[config.mk]
export PLATFORM = ihp-sg13g2
export DESIGN_NAME = decoder_scan_sequencer_flat
export DESIGN_NICKNAME = d
export VERILOG_FILES = /design/src/rtl/decoder_scan_sequencer_if.sv /design/src/rtl/decoder_scan_sequencer.sv /design/src/flat_wrapper.sv
export SDC_FILE = /design/constraint.sdc
export NUM_CORES = 1
export LEC_CHECK = 0
export ABC_CLOCK_PERIOD_IN_PS = 1900
export BUFFER_PORTS_ARGS = -buffer_cell sg13g2_buf_2
export CORE_MARGIN = 20
export CORE_UTILIZATION = 55
export DETAILED_ROUTE_END_ITERATION = 16
export GPL_ROUTABILITY_DRIVEN = 0
export PLACE_DENSITY = 0.87
export SKIP_CTS_REPAIR_TIMING = 1
export SLEW_MARGIN = 0
export SYNTH_ARGS = -nofsm -noshare
export SYNTH_HDL_FRONTEND = slang
export SYNTH_SLANG_ARGS = --single-unit
[constraint.sdc]
create_clock -name clk -period 1.9 [get_ports clk]
set_clock_uncertainty 0.2 [all_clocks]
set_input_delay 0.38 -clock clk [delete_from_list [all_inputs] [get_ports clk]]
set_output_delay 0.38 -clock clk [all_outputs]
set_load 0.05 [all_outputs]
[src/rtl/decoder_scan_sequencer_if.sv]
// decoder_scan_sequencer_if: control inputs and decoder-side outputs of the scan sequencer (dir exists only with SCAN_DIR_EN)
interface decoder_scan_sequencer_if #(parameter int DWELL_W = 8);
  logic               start;
  logic               stop;
  logic               one_shot;
  logic [DWELL_W-1:0] dwell;
  logic [3:0]         skip_mask;
`ifdef SCAN_DIR_EN
  logic               dir;
`endif
  logic [1:0]         Din;
  logic               En;
  logic               busy;
  logic               done;
`ifdef SCAN_DIR_EN
  modport master (output start, stop, one_shot, dwell, skip_mask, dir, input Din, En, busy, done);
  modport slave  (input start, stop, one_shot, dwell, skip_mask, dir, output Din, En, busy, done);
`else
  modport master (output start, stop, one_shot, dwell, skip_mask, input Din, En, busy, done);
  modport slave  (input start, stop, one_shot, dwell, skip_mask, output Din, En, busy, done);
`endif
endinterface

[src/rtl/decoder_scan_sequencer.sv]
// decoder_scan_sequencer: steps a 2-bit decoder select through unmasked indices with a programmable dwell; SCAN_DIR_EN adds a downward-scan dir input
module decoder_scan_sequencer #(parameter int DWELL_W = 8) (
  input logic                    clk,
  input logic                    rst,
  decoder_scan_sequencer_if.slave bus
);
  typedef enum logic [1:0] {IDLE, RUN, FINISH} state_t;
  state_t             r_state, w_state;
  logic [1:0]         r_din, w_din, w_adv;
  logic [DWELL_W-1:0] r_cnt, w_cnt, r_dwell, w_dwell, w_dwell_in_m1, w_dwell_q_m1;
  logic [3:0]         r_mask, w_mask;
  logic               r_one_shot, w_one_shot, r_dir, w_dir, w_dir_in, w_wrap;
  function automatic logic [1:0] f_next(input logic [1:0] idx, input logic [3:0] m, input logic dn);
    logic [1:0] n, j;
    n = idx;
    for (int k = 4; k >= 1; k--) begin
      j = dn ? idx - 2'(k) : idx + 2'(k);
      if (!m[j]) n = j;
    end
    return n;
  endfunction
`ifdef SCAN_DIR_EN
  assign w_dir_in = bus.dir;
`else
  assign w_dir_in = 1'b0;
`endif
  assign w_dwell_in_m1 = (bus.dwell == '0) ? '0 : bus.dwell - DWELL_W'(1);
  assign w_dwell_q_m1  = (r_dwell == '0) ? '0 : r_dwell - DWELL_W'(1);
  assign w_adv         = f_next(r_din, r_mask, r_dir);
  assign w_wrap        = r_dir ? (w_adv >= r_din) : (w_adv <= r_din);
  assign bus.Din       = r_din;
  assign bus.En        = (r_state == RUN);
  assign bus.busy      = (r_state == RUN);
  assign bus.done      = (r_state == FINISH);
  // next-state: start latch/load in IDLE, dwell countdown and advance/wrap in RUN, single-cycle FINISH
  always_comb begin
    w_state    = r_state;
    w_din      = r_din;
    w_cnt      = r_cnt;
    w_dwell    = r_dwell;
    w_mask     = r_mask;
    w_one_shot = r_one_shot;
    w_dir      = r_dir;
    case (r_state)
      IDLE: if (bus.start && bus.skip_mask != 4'hf) begin
        w_state    = RUN;
        w_dwell    = bus.dwell;
        w_mask     = bus.skip_mask;
        w_one_shot = bus.one_shot;
        w_dir      = w_dir_in;
        w_din      = w_dir_in ? f_next(2'd0, bus.skip_mask, 1'b1) : f_next(2'd3, bus.skip_mask, 1'b0);
        w_cnt      = w_dwell_in_m1;
      end
      RUN: if (bus.stop) w_state = IDLE;
      else if (r_cnt == '0) begin
        if (w_wrap && r_one_shot) w_state = FINISH;
        else begin
          w_din = w_adv;
          w_cnt = w_dwell_q_m1;
        end
      end else w_cnt = r_cnt - DWELL_W'(1);
      default: w_state = IDLE;
    endcase
  end
  // state and latched-configuration registers
  always_ff @(posedge clk) begin
    if (rst) begin
      r_state    <= IDLE;
      r_din      <= 2'b00;
      r_cnt      <= '0;
      r_dwell    <= '0;
      r_mask     <= 4'h0;
      r_one_shot <= 1'b0;
      r_dir      <= 1'b0;
    end else begin
      r_state    <= w_state;
      r_din      <= w_din;
      r_cnt      <= w_cnt;
      r_dwell    <= w_dwell;
      r_mask     <= w_mask;
      r_one_shot <= w_one_shot;
      r_dir      <= w_dir;
    end
  end
endmodule

[src/flat_wrapper.sv]
// flat-port wrapper written by rule: the top's interface ports become plain ports
module decoder_scan_sequencer_flat 
#(parameter int DWELL_W = 8)
  (clk, rst, bus_start, bus_stop, bus_one_shot, bus_dwell, bus_skip_mask, bus_Din, bus_En, bus_busy, bus_done);
  decoder_scan_sequencer_if #(.DWELL_W(DWELL_W)) bus_i ();
  input logic clk;
  input logic rst;
  input wire logic [$bits(bus_i.start)-1:0] bus_start;
  input wire logic [$bits(bus_i.stop)-1:0] bus_stop;
  input wire logic [$bits(bus_i.one_shot)-1:0] bus_one_shot;
  input wire logic [$bits(bus_i.dwell)-1:0] bus_dwell;
  input wire logic [$bits(bus_i.skip_mask)-1:0] bus_skip_mask;
  output wire logic [$bits(bus_i.Din)-1:0] bus_Din;
  output wire logic [$bits(bus_i.En)-1:0] bus_En;
  output wire logic [$bits(bus_i.busy)-1:0] bus_busy;
  output wire logic [$bits(bus_i.done)-1:0] bus_done;
  assign bus_i.start = bus_start;
  assign bus_i.stop = bus_stop;
  assign bus_i.one_shot = bus_one_shot;
  assign bus_i.dwell = bus_dwell;
  assign bus_i.skip_mask = bus_skip_mask;
  assign bus_Din = bus_i.Din;
  assign bus_En = bus_i.En;
  assign bus_busy = bus_i.busy;
  assign bus_done = bus_i.done;
  decoder_scan_sequencer #(.DWELL_W(DWELL_W)) u_core (.clk(clk), .rst(rst), .bus(bus_i));
endmodule
==> flow_metrics.py, run 1 <==
metrics = {
    "run_status": {
        "outcome": "complete, no violations",
    },
    "global_routing": {
        "grt.metal3_usage_pct": 10.3,
        "grt_pass1_wl_um": 9890,
        "grt_pass1_vias": 1724,
        "gr-usage-metal2_pct": 17.7,
        "use_metal4_pct": 0,
        "grt_usage_pct": 6.75,
        "overflow": 0,
        "grt_max_degree": 9,
        "busiest_layer": "Metal2",
        "antenna_found_initial": 0,
    },
    "drt": {
        "drt_pre_antenna_iters": 4,
        "drt_iter0_drc": 98,
        "drcViolationCount": 0,
        "via_per_inst": 6.24,
        "wire_per_inst_um": 21.4,
        "finalWirelength_um": 6020,
        "num_vias": 1753,
        "postRouteAntennaNets": 0,
    },
    "worst_setup_path": {
        "cp-end-kind": "flop",
        "required_ns": 1.76,
        "start_kind": "flop",
        "reg2reg_depth": 7,
        "crit_type": "reg -> reg",
        "path_max_fanout": 8,
        "worstPathArrival_ns": 1.54,
    },
    "floorplanning": {
        "die_height_um": 115,
        "start_util_pct": 57.6,
        "ios": 22,
        "die-area_um2": 13200,
        "die_x_um": 115,
        "nWellTaps": 0,
        "num_rows": 19,
        "coreArea_um2": 5340,
    },
    "synth": {
        "yosys-top-cells-count": "nand2_1 (37), dfrbpq_1 (25), o21ai_1 (24), a21oi_1 (23), nor2_1 (14)",
        "synth.avg_cell_area_um2": 13.7,
        "ys_seq_elements": 25,
        "synth_most_common_cell": "nand2_1",
        "ys_types": 29,
        "synth-seq-area-share_pct": 39.8,
        "synth.top_cell.area_share_pct": 39.8,
        "netlist_top_cells_area": "dfrbpq_1 (40%), nand2_1 (8.7%), o21ai_1 (7.1%)",
        "synthesis.area_um2": 3080,
        "synth_largest_area_cell": "dfrbpq_1",
        "synth_ff_type": "dfrbpq_1",
        "synth_warnings": 1,
        "synthCells": 224,
    },
    "run": {
        "max_cap_violations": 0,
    },
    "cells_and_area": {
        "final_cell_area_um2": 3550,
        "antenna_cells": 0,
        "final_layout_size_suffix_gt1_share_pct": 9.96,
        "final_cells": 281,
        "num-fill-cells": 271,
        "nNetsFinal": 297,
        "seq_area_um2": 1220,
        "multi_input_area_um2": 1710,
        "area_delta_synth_final_pct": 15.2,
    },
    "clock_tree": {
        "cts_buffers": 5,
        "clkLatencyLatePin_ns": 0.20,
        "clockBufferDepth": 2,
        "cts_sinks": 25,
        "cts_tree": "built",
        "path_clk_slew_ns": 0.04,
        "root_buffer": "buf_4",
        "htree_levels": 2,
    },
    "worst_hold_path": {
        "hold_path_depth": 2,
        "hp-class": "reg -> reg",
    },
    "timing": {
        "drv_fanout": 0,
        "maxSlewViolCount": 0,
        "grt_setup_unrepaired": "false",
        "worst_pin_slew_ns": 0.331,
        "holdWs_ns": 0.106,
        "finalCritPeriodShare_pct": 88.6,
        "slew_headroom_pct": 86.8,
        "finalSetupTns_ns": 0,
        "finalSetupViolations": 0,
        "worst_slack_ns": 0.217,
        "timing.fmax_ghz": 0.594,
        "post-route-min-period_ns": 1.68,
        "hold_viol_final": 0,
    },
    "power": {
        "ir_worst_vdd_mv": 7.09,
        "powerDensity_nw_per_um2": 348,
        "p_leak_nw": 128,
    },
    "place": {
        "io_buffers": 21,
        "dp_slack_ns": 0.205,
        "dpl-instance-area_um2": 3460,
        "hpwl_um": 4690,
        "placed_cells": 273,
    },
}
==> layout make-up <==
type	count	area share [%]
clock buffers	5	2.05
flip-flops and latches	25	34.5
multi-input cells	179	48.2
clock inverters	3	0.461
repair buffers	35	8.24
inverters	9	1.38
tie cells	25	5.12
==> critical path: stages, from the launching register on <==
cell	delay [ns]
dfrbpq_1	0.24
nor4_1	0.29
and3_1	0.24
a22oi_1	0.23
buf_1	0.15
o21ai_1	0.05
nand3b_1	0.10
o21ai_1	0.06
==> layer usage <==
metal / part of all wire (%) / wire length [um]
Metal5: 0 / 0
Metal3: 43 / 2560
Metal2: 52 / 3150
Metal4: 5.1 / 305
==> placed cells by master, fill, tap and decap left out, drive strengths merged <==
cell type,netlist,final
nor2,14,14
nor2b,8,8
tiehi,1,25
and3,2,2
a21oi,23,23
or2,1,1
o21ai,24,24
nand4,3,3
nand2b,9,9
and4,1,1
nor3,9,9
a221oi,6,6
inv,9,12
nand3b,1,1
xor2,3,3
or3,3,3
nand2,37,37
dfrbpq,25,25
xnor2,1,1
nor4,7,7
nand3,7,7
or4,7,7
buf,10,40
and2,5,5
mux2,1,1
a21o,3,3
a22oi,4,4
==> state kept, by name, indices dropped and copies added (netlist names) <==
register	flops
u_core.bus.Din	2
u_core.r_cnt	8
u_core.r_dwell	8
u_core.r_mask	4
u_core.r_one_shot	1
u_core.r_state	2
==> power by group <==
part / switching, W / internal, W
logic: 0.000134 / 0.0000900
clock network: 0.000118 / 0.000102
registers: 0.0000315 / 0.000757
==> path summary, 6_finish.rpt <==
kind                                   startpoint                end  slack [ns]
worst max register to register    u_core.r_cnt[4]    u_core.r_cnt[4]        0.22
worst min register to register  u_core.r_one_shot  u_core.r_one_shot        0.11
worst max-delay path              u_core.r_cnt[4]    u_core.r_cnt[4]        0.22
worst min-delay path            u_core.r_one_shot  u_core.r_one_shot        0.11
==> kinds of logic (layout without fill, tap and decap cells) <==
group           Yosys count  in the layout  share of synthesized area, %
buf+inv                  19             52                          4.42
flops                    25             25                          39.8
simple gates            114            114                          33.7
xor+xnor                  4              4                          1.89
mux                       1              1                         0.590
other cells               1             25                         0.236
compound gates           60             60                          19.3
==> through the flow <==
step | utilization, % | power, W
2_1_floorplan | - | 0.000948
3_3_place_gp | 64.7 | 0.00101
3_5_place_dp | 64.7 | 0.00102
4_1_cts | 66.3 | 0.00123
5_1_grt | 66.3 | 0.00128
6_report | 66.3 | 0.00123
Power figures use the tool's default switching activity.
==> inputs of run 2 (changes only) <==
--- a/config.mk
+++ b/config.mk
@@ -11,6 +11,7 @@
 export CORE_UTILIZATION = 55
 export DETAILED_ROUTE_END_ITERATION = 16
 export GPL_ROUTABILITY_DRIVEN = 0
+export GPL_TIMING_DRIVEN = 0
 export PLACE_DENSITY = 0.87
 export SKIP_CTS_REPAIR_TIMING = 1
 export SLEW_MARGIN = 0
==> flow_metrics.py, run 2 (synthesis gave the netlist of run 1 again) <==
metrics = {
    "run_status": {
        "outcome": "complete, no violations",
    },
    "power": {
        "ir_worst_vdd_mv": 2.77,
        "p_leak_nw": 118,
        "powerDensity_nw_per_um2": 343,
    },
    "drt": {
        "num_vias": 1714,
        "postRouteAntennaNets": 0,
        "wire_per_inst_um": 20.8,
        "drcViolationCount": 0,
        "drt_pre_antenna_iters": 4,
        "finalWirelength_um": 5900,
        "via_per_inst": 6.06,
        "drt_iter0_drc": 72,
    },
    "timing": {
        "grt_setup_unrepaired": "false",
        "post-route-min-period_ns": 1.76,
        "timing.fmax_ghz": 0.569,
        "drv_fanout": 0,
        "finalSetupViolations": 0,
        "slew_headroom_pct": 88.5,
        "finalCritPeriodShare_pct": 92.5,
        "hold_viol_final": 0,
        "finalSetupTns_ns": 0,
        "maxSlewViolCount": 0,
        "worst_pin_slew_ns": 0.289,
    },
    "worst_setup_path": {
        "r2r-start": "u_core.r_cnt[4]",
        "cp-endpoint": "u_core.r_cnt[7]",
        "path_max_fanout": 8,
        "worstPathArrival_ns": 1.60,
        "crit_type": "reg -> reg",
        "r2r-end": "u_core.r_cnt[7]",
        "r2r_setup_slack_ns": 0.14,
        "cp-end-kind": "flop",
        "crit_path_start": "u_core.r_cnt[4]",
        "start_kind": "flop",
        "reg2reg_depth": 7,
        "required_ns": 1.75,
    },
    "global_routing": {
        "grt_pass1_wl_um": 9660,
        "overflow": 0,
        "antenna_found_initial": 0,
        "grt_pass1_vias": 1681,
        "grt.metal3_usage_pct": 10.1,
        "grt_max_degree": 9,
        "gr-usage-metal2_pct": 16.9,
        "use_metal4_pct": 0,
        "busiest_layer": "Metal2",
        "grt_usage_pct": 6.54,
    },
    "cells_and_area": {
        "final_common_cell": "nand2_1",
        "num-fill-cells": 310,
        "mostFrequentLayoutCells": "nand2_1 (37), dfrbpq_1 (25), tiehi (25)",
        "final_layout_size_suffix_gt1_share_pct": 10.6,
        "post-route-util_pct": 66.9,
        "biggestRegsByFlops": "u_core.r_cnt: 8 flops, u_core.r_dwell: 8 flops, u_core.r_mask: 4 flops",
        "antenna_cells": 0,
        "area_delta_synth_final_pct": 16.2,
        "nNetsFinal": 299,
    },
    "clock_tree": {
        "clkLatencyLatePin_ns": 0.19,
        "path_clk_slew_ns": 0.05,
        "cts_sinks": 25,
        "clockBufferDepth": 2,
        "htree_levels": 2,
        "cts_tree": "built",
        "root_buffer": "buf_4",
        "cts_buffers": 5,
    },
    "floorplanning": {
        "nWellTaps": 0,
        "die_x_um": 115,
        "ios": 22,
        "die-area_um2": 13200,
        "coreArea_um2": 5340,
        "num_rows": 19,
        "start_util_pct": 57.6,
        "die_height_um": 115,
    },
    "worst_hold_path": {
        "hp-class": "reg -> reg",
    },
    "place": {
        "io_buffers": 20,
        "hpwl_um": 4660,
    },
    "run": {
        "max_cap_violations": 0,
    },
}
## run 2: through the flow
stage	hold WS, ns	power (W)	setup slack [ns]	cells	cell area [um^2]
after CTS	0.103	0.00123	0.100	283	3570
after floorplan	0.0776	0.000948	0.326	248	3250
after global routing	0.109	0.00128	0.0373	283	3570
after global placement	0.0891	0.00101	0.0810	268	3430
after detailed placement	0.0946	0.00102	0.0574	275	3480
final	0.111	0.00123	0.143	283	3570
## run 2: per-layer routing
metal   share of wire (%)  vias to the layer above  wire length (um)
Metal3                 44                       47              2620
Metal2                 53                      761              3100
Metal5                  0                        -                 0
Metal1                  -                      906                 -
Metal4                2.9                        0               172
## run 2: cell type report
type,instances,area (um^2),area share [%]
clock inverter,3,16.3,0.457
multi-input combinational,179,1710,47.8
tie,25,181,5.08
buffer,10,87.1,2.44
clock buffer,5,72.6,2.03
inverter,9,50.8,1.42
sequential,25,1220,34.3
timing repair buffer,27,232,6.50
## run 2: worst min path at each step
| stage | from | end | slack (ns) | cells after the start |
|---|---|---|---|---|
| after global placement | u_core.r_one_shot | u_core.r_one_shot | 0.09 | 2 |
| final | u_core.r_one_shot | u_core.r_one_shot | 0.11 | 2 |
| after CTS | bus_stop | u_core.r_state[1] | 0.10 | 2 |
| after global routing | bus_stop | u_core.r_state[1] | 0.11 | 2 |
| after floorplan | u_core.r_one_shot | u_core.r_one_shot | 0.08 | 2 |
| after detailed placement | u_core.r_one_shot | u_core.r_one_shot | 0.09 | 2 |
## run 2: report_power, final
part	total, W	internal [W]	switching (W)
clock	0.000215	0.000102	0.000113
sequential	0.000788	0.000758	0.0000306
combinational	0.000224	0.0000913	0.000132
## run 2: critical path, cell delays in order (launching register included)
cell and delay [ns]:
dfrbpq_1 0.24, nor4_1 0.30, and3_1 0.25, a22oi_1 0.12, buf_4 0.11, buf_1 0.14
and2_1 0.11, a221oi_1 0.15
